File: src/rtl/riscv_types.sv
`default_nettype none
// ============================================================================
// Module      : riscv_types (package)
// Description : Pipeline stage indices and data-memory FSM state encoding.
// Revision    : 1.0 - initial release
// ============================================================================
package riscv_types;

    localparam int c_STG_IF    = 0;  // IF1/IF2
    localparam int c_STG_IFID  = 1;
    localparam int c_STG_IDEX  = 2;
    localparam int c_STG_EXMEM = 3;
    localparam int c_STG_MEMWB = 4;
    localparam int c_NUM_STG   = 5;

    typedef enum logic [1:0] {
        DM_IDLE = 2'd0,
        DM_WAIT = 2'd1,
        DM_ERR  = 2'd2
    } dm_state_t;

endpackage
`default_nettype wire

File: src/rtl/hazard_detect.sv
`default_nettype none
// ============================================================================
// Module      : hazard_detect
// Description : Combinational load-use hazard detection between ID and EX.
// Revision    : 1.0 - initial release
// ============================================================================
module hazard_detect (
    input  logic [4:0] id_rs1,
    input  logic [4:0] id_rs2,
    input  logic       id_uses_rs1,
    input  logic       id_uses_rs2,
    input  logic [4:0] ex_rd,
    input  logic       ex_mem_to_reg,
    output logic       load_use
);

    logic w_rs1_hit;
    logic w_rs2_hit;

    // x0 is hardwired to zero, so a load targeting it never creates a dependency
    assign w_rs1_hit = id_uses_rs1 && (id_rs1 == ex_rd);
    assign w_rs2_hit = id_uses_rs2 && (id_rs2 == ex_rd);
    assign load_use  = ex_mem_to_reg && (ex_rd != 5'd0) && (w_rs1_hit || w_rs2_hit);

endmodule
`default_nettype wire

File: src/rtl/pipeline_ctrl.sv
`default_nettype none
// ============================================================================
// Module      : pipeline_ctrl
// Description : Stall/flush control for a 5-stage pipeline with a timed data-memory handshake.
// Revision    : 1.0 - initial release
// ============================================================================
module pipeline_ctrl
    import riscv_types::*;
#(
    parameter int TIMEOUT = 64,
    parameter int CNT_W   = 16
) (
    input  logic             clk,
    input  logic             reset_n,
    input  logic [4:0]       id_rs1,
    input  logic [4:0]       id_rs2,
    input  logic             id_uses_rs1,
    input  logic             id_uses_rs2,
    input  logic [4:0]       ex_rd,
    input  logic             ex_mem_to_reg,
    input  logic             ex_redirect,
    input  logic             mem_req,
    input  logic             dmem_ready,
    input  logic             imem_ready,
    input  logic             cnt_clr,
    output logic             pc_wen,
    output logic [4:0]       stage_wen,
    output logic [4:0]       stage_clr,
    output logic             dmem_valid,
    output logic             bus_err,
    output logic [CNT_W-1:0] stall_count,
    output logic [1:0]       dm_state
);

    localparam int c_WAIT_W = $clog2(TIMEOUT + 1);

    dm_state_t           r_state;
    dm_state_t           w_next_state;
    logic [c_WAIT_W-1:0] r_wait_cnt;
    logic [c_WAIT_W-1:0] w_next_wait;
    logic                r_run;
    logic                r_bus_err;
    logic [CNT_W-1:0]    r_stall_count;
    logic                w_mem_stall;
    logic                w_load_use;

    hazard_detect u_hazard_detect (
        .id_rs1        (id_rs1),
        .id_rs2        (id_rs2),
        .id_uses_rs1   (id_uses_rs1),
        .id_uses_rs2   (id_uses_rs2),
        .ex_rd         (ex_rd),
        .ex_mem_to_reg (ex_mem_to_reg),
        .load_use      (w_load_use)
    );

    assign dmem_valid  = mem_req && r_run && ((r_state == DM_IDLE) || (r_state == DM_WAIT));
    assign w_mem_stall = dmem_valid && !dmem_ready;

    // State register
    always_ff @(posedge clk or negedge reset_n) begin
        if (!reset_n) begin
            r_state    <= DM_IDLE;
            r_wait_cnt <= '0;
        end else begin
            r_state    <= w_next_state;
            r_wait_cnt <= w_next_wait;
        end
    end

    // Next-state logic
    always_comb begin
        w_next_state = r_state;
        w_next_wait  = r_wait_cnt;
        case (r_state)
            DM_IDLE: begin
                if (w_mem_stall) begin
                    w_next_state = DM_WAIT;
                    w_next_wait  = c_WAIT_W'(1);
                end
            end
            DM_WAIT: begin
                if (dmem_ready) begin
                    w_next_state = DM_IDLE;
                    w_next_wait  = '0;
                end else if (r_wait_cnt >= c_WAIT_W'(TIMEOUT - 1)) begin
                    w_next_state = DM_ERR;
                    w_next_wait  = '0;
                end else begin
                    w_next_wait  = r_wait_cnt + c_WAIT_W'(1);
                end
            end
            DM_ERR: begin
                // Aborted access is treated as complete; the pipeline moves on.
                w_next_state = DM_IDLE;
                w_next_wait  = '0;
            end
            default: begin
                w_next_state = DM_IDLE;
                w_next_wait  = '0;
            end
        endcase
    end

    // Output logic: stall/flush priority mem_stall > redirect > load_use > fetch
    always_comb begin
        pc_wen    = 1'b1;
        stage_wen = '1;
        stage_clr = '0;
        if (!r_run) begin
            pc_wen    = 1'b0;
            stage_wen = '0;
            stage_clr = '1;
        end else if (w_mem_stall) begin
            pc_wen                             = 1'b0;
            stage_wen[c_STG_EXMEM:c_STG_IF]    = '0;
            stage_clr[c_STG_MEMWB]             = 1'b1;
        end else if (ex_redirect) begin
            stage_clr[c_STG_IDEX:c_STG_IF]     = '1;
        end else if (w_load_use) begin
            pc_wen                             = 1'b0;
            stage_wen[c_STG_IFID:c_STG_IF]     = '0;
            stage_clr[c_STG_IDEX]              = 1'b1;
        end else if (!imem_ready) begin
            pc_wen                             = 1'b0;
            stage_wen[c_STG_IF]                = 1'b0;
            stage_clr[c_STG_IFID]              = 1'b1;
        end
    end

    always_ff @(posedge clk or negedge reset_n) begin
        if (!reset_n) begin
            r_run         <= 1'b0;
            r_bus_err     <= 1'b0;
            r_stall_count <= '0;
        end else begin
            r_run <= 1'b1;
            if (w_next_state == DM_ERR)
                r_bus_err <= 1'b1;
            if (cnt_clr)
                r_stall_count <= '0;
            else if (r_run && !pc_wen && !(&r_stall_count))
                r_stall_count <= r_stall_count + CNT_W'(1);
        end
    end

    assign bus_err     = r_bus_err;
    assign stall_count = r_stall_count;
    assign dm_state    = r_state;

endmodule
`default_nettype wire

File: config.mk
export PLATFORM = ihp-sg13g2
export DESIGN_NAME = pipeline_ctrl
export DESIGN_NICKNAME = d
export VERILOG_FILES = /design/src/rtl/riscv_types.sv /design/src/rtl/hazard_detect.sv /design/src/rtl/pipeline_ctrl.sv
export SDC_FILE = /design/constraint.sdc
export NUM_CORES = 1
export LEC_CHECK = 0
export ABC_AREA = 1
export BUFFER_PORTS_ARGS = -buffer_cell sg13g2_buf_2
export CAP_MARGIN = 25
export CELL_PAD_IN_SITES_DETAIL_PLACEMENT = 1
export CELL_PAD_IN_SITES_GLOBAL_PLACEMENT = 1
export CORE_MARGIN = 22
export CORE_UTILIZATION = 38
export DETAILED_ROUTE_END_ITERATION = 10
export PLACE_DENSITY_LB_ADDON = 0.1
export SYNTH_ARGS = -nofsm -noshare
export SYNTH_HDL_FRONTEND = slang
export SYNTH_SLANG_ARGS = --single-unit
File: constraint.sdc
create_clock -name clk -period 1.74 [get_ports clk]
set_input_delay 0 -clock clk [delete_from_list [all_inputs] [get_ports clk]]
set_output_delay 0 -clock clk [all_outputs]
set_load 0.05 [all_outputs]
==> flow_summary_export.csv, run 1 <==
group,metric,value,unit
setup_path,r2r_start,"stall_count[1]",
global_routing,antenna_found_initial,0,
place,globalplace.congestion,0.5750,
clock_network,h-tree-depth,2,
clock_network,cts_buffer_depth,2,
sta,period_share,92.80,%
detailed_routing,wl_per_cell,22.57,um
setup_path,crit_type,"flop to flop",
flow_run,cap_violations,0,
setup_path,crit_path_end_kind,"flop",
floorplan,start_util,39.95,%
sta,finClkSkew,0.006893,ns
setup_path,cp.required,1.83,ns
global_routing,grt_max_degree,9,
synth,ys_seq_area_share,44.37,%
detailed_routing,wl_metal4,55,um
finish,drive_gt1_share,27.85,%
setup_path,cp_max_fo,7,
floorplan,rows,22,
detailed_routing,route.detailed.drc,0,
synth,ys.flop_type,"dfrbpq_1",
global_routing,grtUsageTotal,5.493,%
sta,setup_tns,0,ns
synth,synth_seq_cells,26,
clock_network,numCtsBuffers,5,
synth,synth_cell_types,23,
finish,diodes,0,
synth,synth_top_area_share,44.37,%
synth,yosysMostFrequentCell,"nand2_1",
floorplan,dieArea,0.01714,mm2
synth,syn_nets,248,
setup_path,start_kind,"flop",
detailed_routing,num_vias,1588,
detailed_routing,first_iter_violations,48,
synth,synth_common_cells,"nand2_1 (48), inv_1 (33), nor2_1 (31)",
detailed_routing,viasPerCell,5.329,
clock_network,clkTransAtPathRegs,0.05,ns
status,outcome,"completed",
clock_network,clk_latency,0.20,ns
sta,setup_viol,0,
clock_network,clock_sinks,26,
synth,synthCells,223,
sta,worst_slew_pin_slew,0.2284,ns
pwr,p_per_area,357.3,mW/mm2
synth,netlist_top_cells_area,"dfrbpq_1 (44%), nand2_1 (12%), nor2_1 (7.8%), inv_1 (6.3%), nor3_1 (5.7%)",
floorplan,core,0.007185,mm2
detailed_routing,wl,6727,um
detailed_routing,metal3_length,3023,um
finish,final_net_count,322,
sta,fanout_violations,0,
synth,avgSynthCellArea,12.87,um2
min_path,holdCritPathClass,"primary input to flop",
sta,hold_viol_final,0,
clock_network,root_buffer,"buf_4",
synth,yosysTopAreaCell,"dfrbpq_1",
global_routing,grt_pass1_vias,1735,
global_routing,grt_pass1_wl,10940,um
sta,timing.final.crit_period,1.615,ns
min_path,hold_start,"dmem_ready",
setup_path,worstPathArrival,1.70,ns
synth,yosys_warnings,1,
floorplan,fp.dieW,130.9,um
place,dp_hpwl,5536,um
floorplan,pin_count,56,
place,dp.cells,284,
detailed_routing,ant_nets,0,
sta,max_slew_margin,90.89,%
detailed_routing,first_pass_iters,4,
pwr,power_leakage,0.2089,uW
clock_network,cts_tree,"built",
setup_path,crit_path_start,"stall_count[1]",
pwr,ir_drop,5172,uV
floorplan,tapCellCount,0,
sta,slew_violations,0,
detailed_routing,drt-metal2-wl,3648,um
global_routing,grt_overflow,0,
sta,fmax,619.3,MHz
place,io_buffers,55,
synth,synth.cell_area,0.002870,mm2
floorplan,die_h,130.9,um
finish,area_delta_synth_final,25.47,%
finish,instances_no_fill,298,
## worst max-delay path: stages (launching register included)
cell	delay (ns)
dfrbpq_2	0.21
nand2_2	0.08
nor3_2	0.10
nand4_1	0.16
nor3_2	0.11
nand4_1	0.16
nor3_2	0.15
nand3_1	0.15
nand2_2	0.08
nand2_2	0.09
buf_4	0.12
nand2_1	0.04
nand2_1	0.05
## layer usage
| layer | vias up | GRT usage, % | share of wire (%) |
|---|---|---|---|
| Metal2 | 697 | 13.40 | 54 |
| Metal3 | 9 | 9.080 | 45 |
| Metal5 | - | 0 | 0 |
| Metal1 | 882 | - | - |
| Metal4 | 0 | 0 | 0.82 |
## worst paths after layout
| check | endpoint | slack, ns | cells after the start |
|---|---|---|---|
| max | stall_count[6] | 0.13 | 12 |
| min | dm_state[0] | 0.03 | 4 |
| max reg2reg | stall_count[6] | 0.13 | 12 |
| min reg2reg | r_wait_cnt[1] | 0.30 | 2 |
| max in group asynchronous | stall_count[5] | 1.08 | 3 |
| min in group asynchronous | stall_count[1] | 0.37 | 2 |
## per-stage QoR
stage	power, uW	instance area, um2	util (%)	hold slack (ns)	setup slack, ns
final	1287	3602	50.13	0.02742	0.1253
after floorplan	979.6	2912	-	0.09701	0.02026
after detailed placement	1051	3447	47.98	0.2052	0.07155
after global routing	1333	3602	50.13	0.03380	-0.01691
after CTS	1295	3554	49.47	0.02306	0.04976
after global placement	1048	3447	47.98	0.2089	0.1588
## logic make-up (layout without fill, tap and decap cells)
family                 after synthesis  in the layout  share of synthesized area (%)
AND/OR/NAND/NOR                    137            137                          39.95
flip-flops                          26             26                          44.37
buffers and inverters               41            116                          8.597
other                                1              1                         0.2528
XOR/XNOR                             4              4                          2.023
AO/OA/AOI/OAI                       14             14                          4.804
## where the power goes
part           switching (uW)  internal, uW  total [uW]
logic                     120          63.8         184
registers                13.0           842         855
clock network             132           116         248
total                     265          1020        1290
## layout by cell type, fill, tap and decap left out, drive strengths merged
cell type and n:
nand2 51, nand3b 1, o21ai 6, nor3 21, buf 80, nor4 3, inv 35, xnor2 1
xor2 3, dlygate4sd3 1, nor2b 6, a21oi 6, or2 1, nor2 31, nand4 6, tiehi 1
a221oi 2, nand3 16, nand2b 1, dfrbpq 26
## state kept, by name, summed over array words and instances, names as in the netlist
name,cells
bus_err,1
dm_state,2
r_run,1
r_wait_cnt,6
stall_count,16
## timing repair
action	CTS	global route
hold endpoints to repair	1	0
setup buffers	0	5
endpoints found under the setup margin	0	15
hold buffers	1	0
resized for setup	0	4
## cell type report
cell class / instances / area, um2
clock buffers: 6 / 79.83
clock inverters: 2 / 10.89
fillers: 547 / 3583
inverters: 33 / 186.9
multi-input cells: 155 / 1368
flip-flops and latches: 26 / 1283
tie cells: 1 / 7.258
repair buffers: 75 / 665.9
No activity file was read; power rests on OpenSTA's default activity.
==> run 2, diff against run 1 <==
--- a/config.mk
+++ b/config.mk
@@ -10,6 +10,7 @@
 export CAP_MARGIN = 25
 export CELL_PAD_IN_SITES_DETAIL_PLACEMENT = 1
 export CELL_PAD_IN_SITES_GLOBAL_PLACEMENT = 1
+export CORE_ASPECT_RATIO = 0.7
 export CORE_MARGIN = 22
 export CORE_UTILIZATION = 38
 export DETAILED_ROUTE_END_ITERATION = 10
@@ -17,3 +18,4 @@
 export SYNTH_ARGS = -nofsm -noshare
 export SYNTH_HDL_FRONTEND = slang
 export SYNTH_SLANG_ARGS = --single-unit
+export TNS_END_PERCENT = 30
==> run 2 against run 1 <==
Total power grew 1.3%. Die area grew 0.71%. Critical path depth is the same. Wire length grew 5.2%. Fmax shrank 6.4%. Setup slack lost 0.11 ns. Critical endpoint is now stall_count[11].
==> flow_summary_export.csv, run 2 (synthesized netlist as in run 1, its figures left out) <==
group,metric,value,unit
finish,drive_gt1_share,28.76,%
setup_path,reg2reg_to,"stall_count[11]",
floorplan,fp.dieW,147.9,um
setup_path,r2r_start,"stall_count[0]",
min_path,holdPathStages,4,
setup_path,path_delay_family,"simple AND/OR/NAND/NOR gates",
finish,final_common_cell,"buf_2",
setup_path,crit_chain,"nand2_2, nor3_2, nand4_1, nor3_2, nand4_1, nor3_2, nand3_1, nand2_2, nand2_2, buf_2, nand2_1, nand2_1",
flow_run,cap_violations,0,
finish,area_delta_synth_final,28.26,%
detailed_routing,first_pass_iters,4,
setup_path,start_kind,"flop",
setup_path,cp.required,1.83,ns
finish,final_net_count,330,
floorplan,core,0.007446,mm2
min_path,whs_endpoint,"dm_state[0]",
pwr,ir_drop,2565,uV
clock_network,numCtsBuffers,5,
finish,fin_area,0.003681,mm2
sta,period_share,99.13,%
clock_network,clkTransAtPathRegs,0.05,ns
detailed_routing,wl,7074,um
clock_network,clock_sinks,26,
sta,fmax,579.7,MHz
min_path,hold_start,"dmem_ready",
sta,finClkSkew,0.001575,ns
global_routing,grt_max_degree,9,
detailed_routing,route.detailed.drc,0,
detailed_routing,ant_nets,0,
setup_path,cpPeakStageDelay,0.21,ns
setup_path,crit_path_end_kind,"flop",
setup_path,rrSetupSlack,0.02,ns
place,postPlaceCellArea,0.003447,mm2
floorplan,die_h,116.7,um
clock_network,clk_latency,0.20,ns
global_routing,grtUsageTotal,5.436,%
min_path,holdCritPathClass,"primary input to flop",
finish,diodes,0,
place,dp_hpwl,5731,um
global_routing,antenna_found_initial,0,
floorplan,rows,19,
sta,setup_viol,0,
pwr,p_per_area,354.0,mW/mm2
floorplan,start_util,38.55,%
sta,hold_viol_final,0,
setup_path,crit_type,"flop to flop",
sta,timing.final.crit_period,1.725,ns
sta,max_slew_margin,89.94,%
detailed_routing,first_iter_violations,61,
clock_network,root_buffer,"buf_4",
setup_path,worstPathArrival,1.81,ns
floorplan,pin_count,56,
setup_path,slowest_stage,"dfrbpq_2",
setup_path,ff2ff_path_depth,12,
sta,fanout_violations,0,
pwr,power_leakage,0.2205,uW
global_routing,grt_overflow,0,
clock_network,cts_buffer_depth,2,
sta,rsz0062_at_grt,"yes",
status,outcome,"completed",
sta,worst_slack,0.01506,ns
finish,largest_reg_flops,16,
clock_network,cts_tree,"built",
floorplan,tapCellCount,0,
global_routing,grt_pass1_wl,10530,um
place,pre_cts_slack,-0.02288,ns
detailed_routing,viasPerCell,5.225,
setup_path,cp_max_fo,8,
finish,layout_common_cells,"buf_2 (56), nand2_1 (38), inv_1 (33)",
global_routing,grt_pass1_vias,1686,
floorplan,dieArea,0.01726,mm2
sta,slew_violations,0,
place,io_buffers,55,
setup_path,path_buf_inv,1,
clock_network,h-tree-depth,2,
detailed_routing,wl_per_cell,23.12,um
detailed_routing,num_vias,1599,
place,globalplace.congestion,0.5074,
clock_network,hold_buffers,0,
sta,worst_slew_pin_slew,0.2523,ns
run 2: cell count changes in the layout (fill, tap and decap cells not counted):
| cell | change |
|---|---|
| dlygate4sd3_1 | -1 |
| buf_1 | +11 |
| nand2_2 | +7 |
| buf_2 | -2 |
| buf_4 | -1 |
| buf_8 | +1 |
| nand2_1 | -7 |
run 2: area by class of cell:
| cell class | instances | area [um2] |
|---|---|---|
| timing repair buffer | 83 | 720.3 |
| fill | 572 | 3765 |
| sequential | 26 | 1283 |
| tie | 1 | 7.258 |
| multi-input combinational | 155 | 1393 |
| inverter | 33 | 186.9 |
| clock buffer | 6 | 79.83 |
| clock inverter | 2 | 10.89 |
run 2: per-stage QoR:
stage	std cells	power [uW]	setup TNS [ns]	utilization, %	hold slack (ns)
6_report	306	1303	0	49.44	0.03194
3_3_place_gp	284	1049	0	46.30	0.2311
3_5_place_dp	284	1053	-0.07931	46.30	0.2396
2_1_floorplan	223	979.6	0	-	0.09701
5_1_grt	306	1353	-1.034	49.44	0.02487
4_1_cts	293	1303	0	47.61	0.02459
run 2: layer usage:
layer / wire, um / vias to the layer above / share of wire [%] / track usage [%]
Metal2: 4092 / 693 / 58 / 13.97
Metal4: 25 / 0 / 0.35 / 0
Metal1: - / 897 / - / -
Metal3: 2956 / 9 / 42 / 8.430
Metal5: 0 / - / 0 / 0
run 2: power by group:
group          total [uW]  internal (uW)  switching [uW]
sequential            855            842            13.7
combinational         195           68.6             127
clock                 252            116             136
run 2: worst max path at each step:
stage                              start              end  cells after the start
after floorplan                    r_run  stall_count[14]                     13
after global placement    stall_count[0]   stall_count[6]                     12
after detailed placement  stall_count[0]   stall_count[5]                     12
after CTS                 stall_count[0]   stall_count[5]                     12
after global routing      stall_count[0]  stall_count[10]                     12
final                     stall_count[0]  stall_count[11]                     12
run 2: what timing repair did:
item | in CTS | in global routing
setup endpoints to repair | 8 | 15
setup buffers | 1 | 13
pin swaps | 0 | 5
gates resized for setup | 0 | 9
run 2: tightest hold or removal path: stages:
cell and delay [ns]:
buf_2 0.05, inv_1 0.04, nand2_2 0.05, o21ai_1 0.06
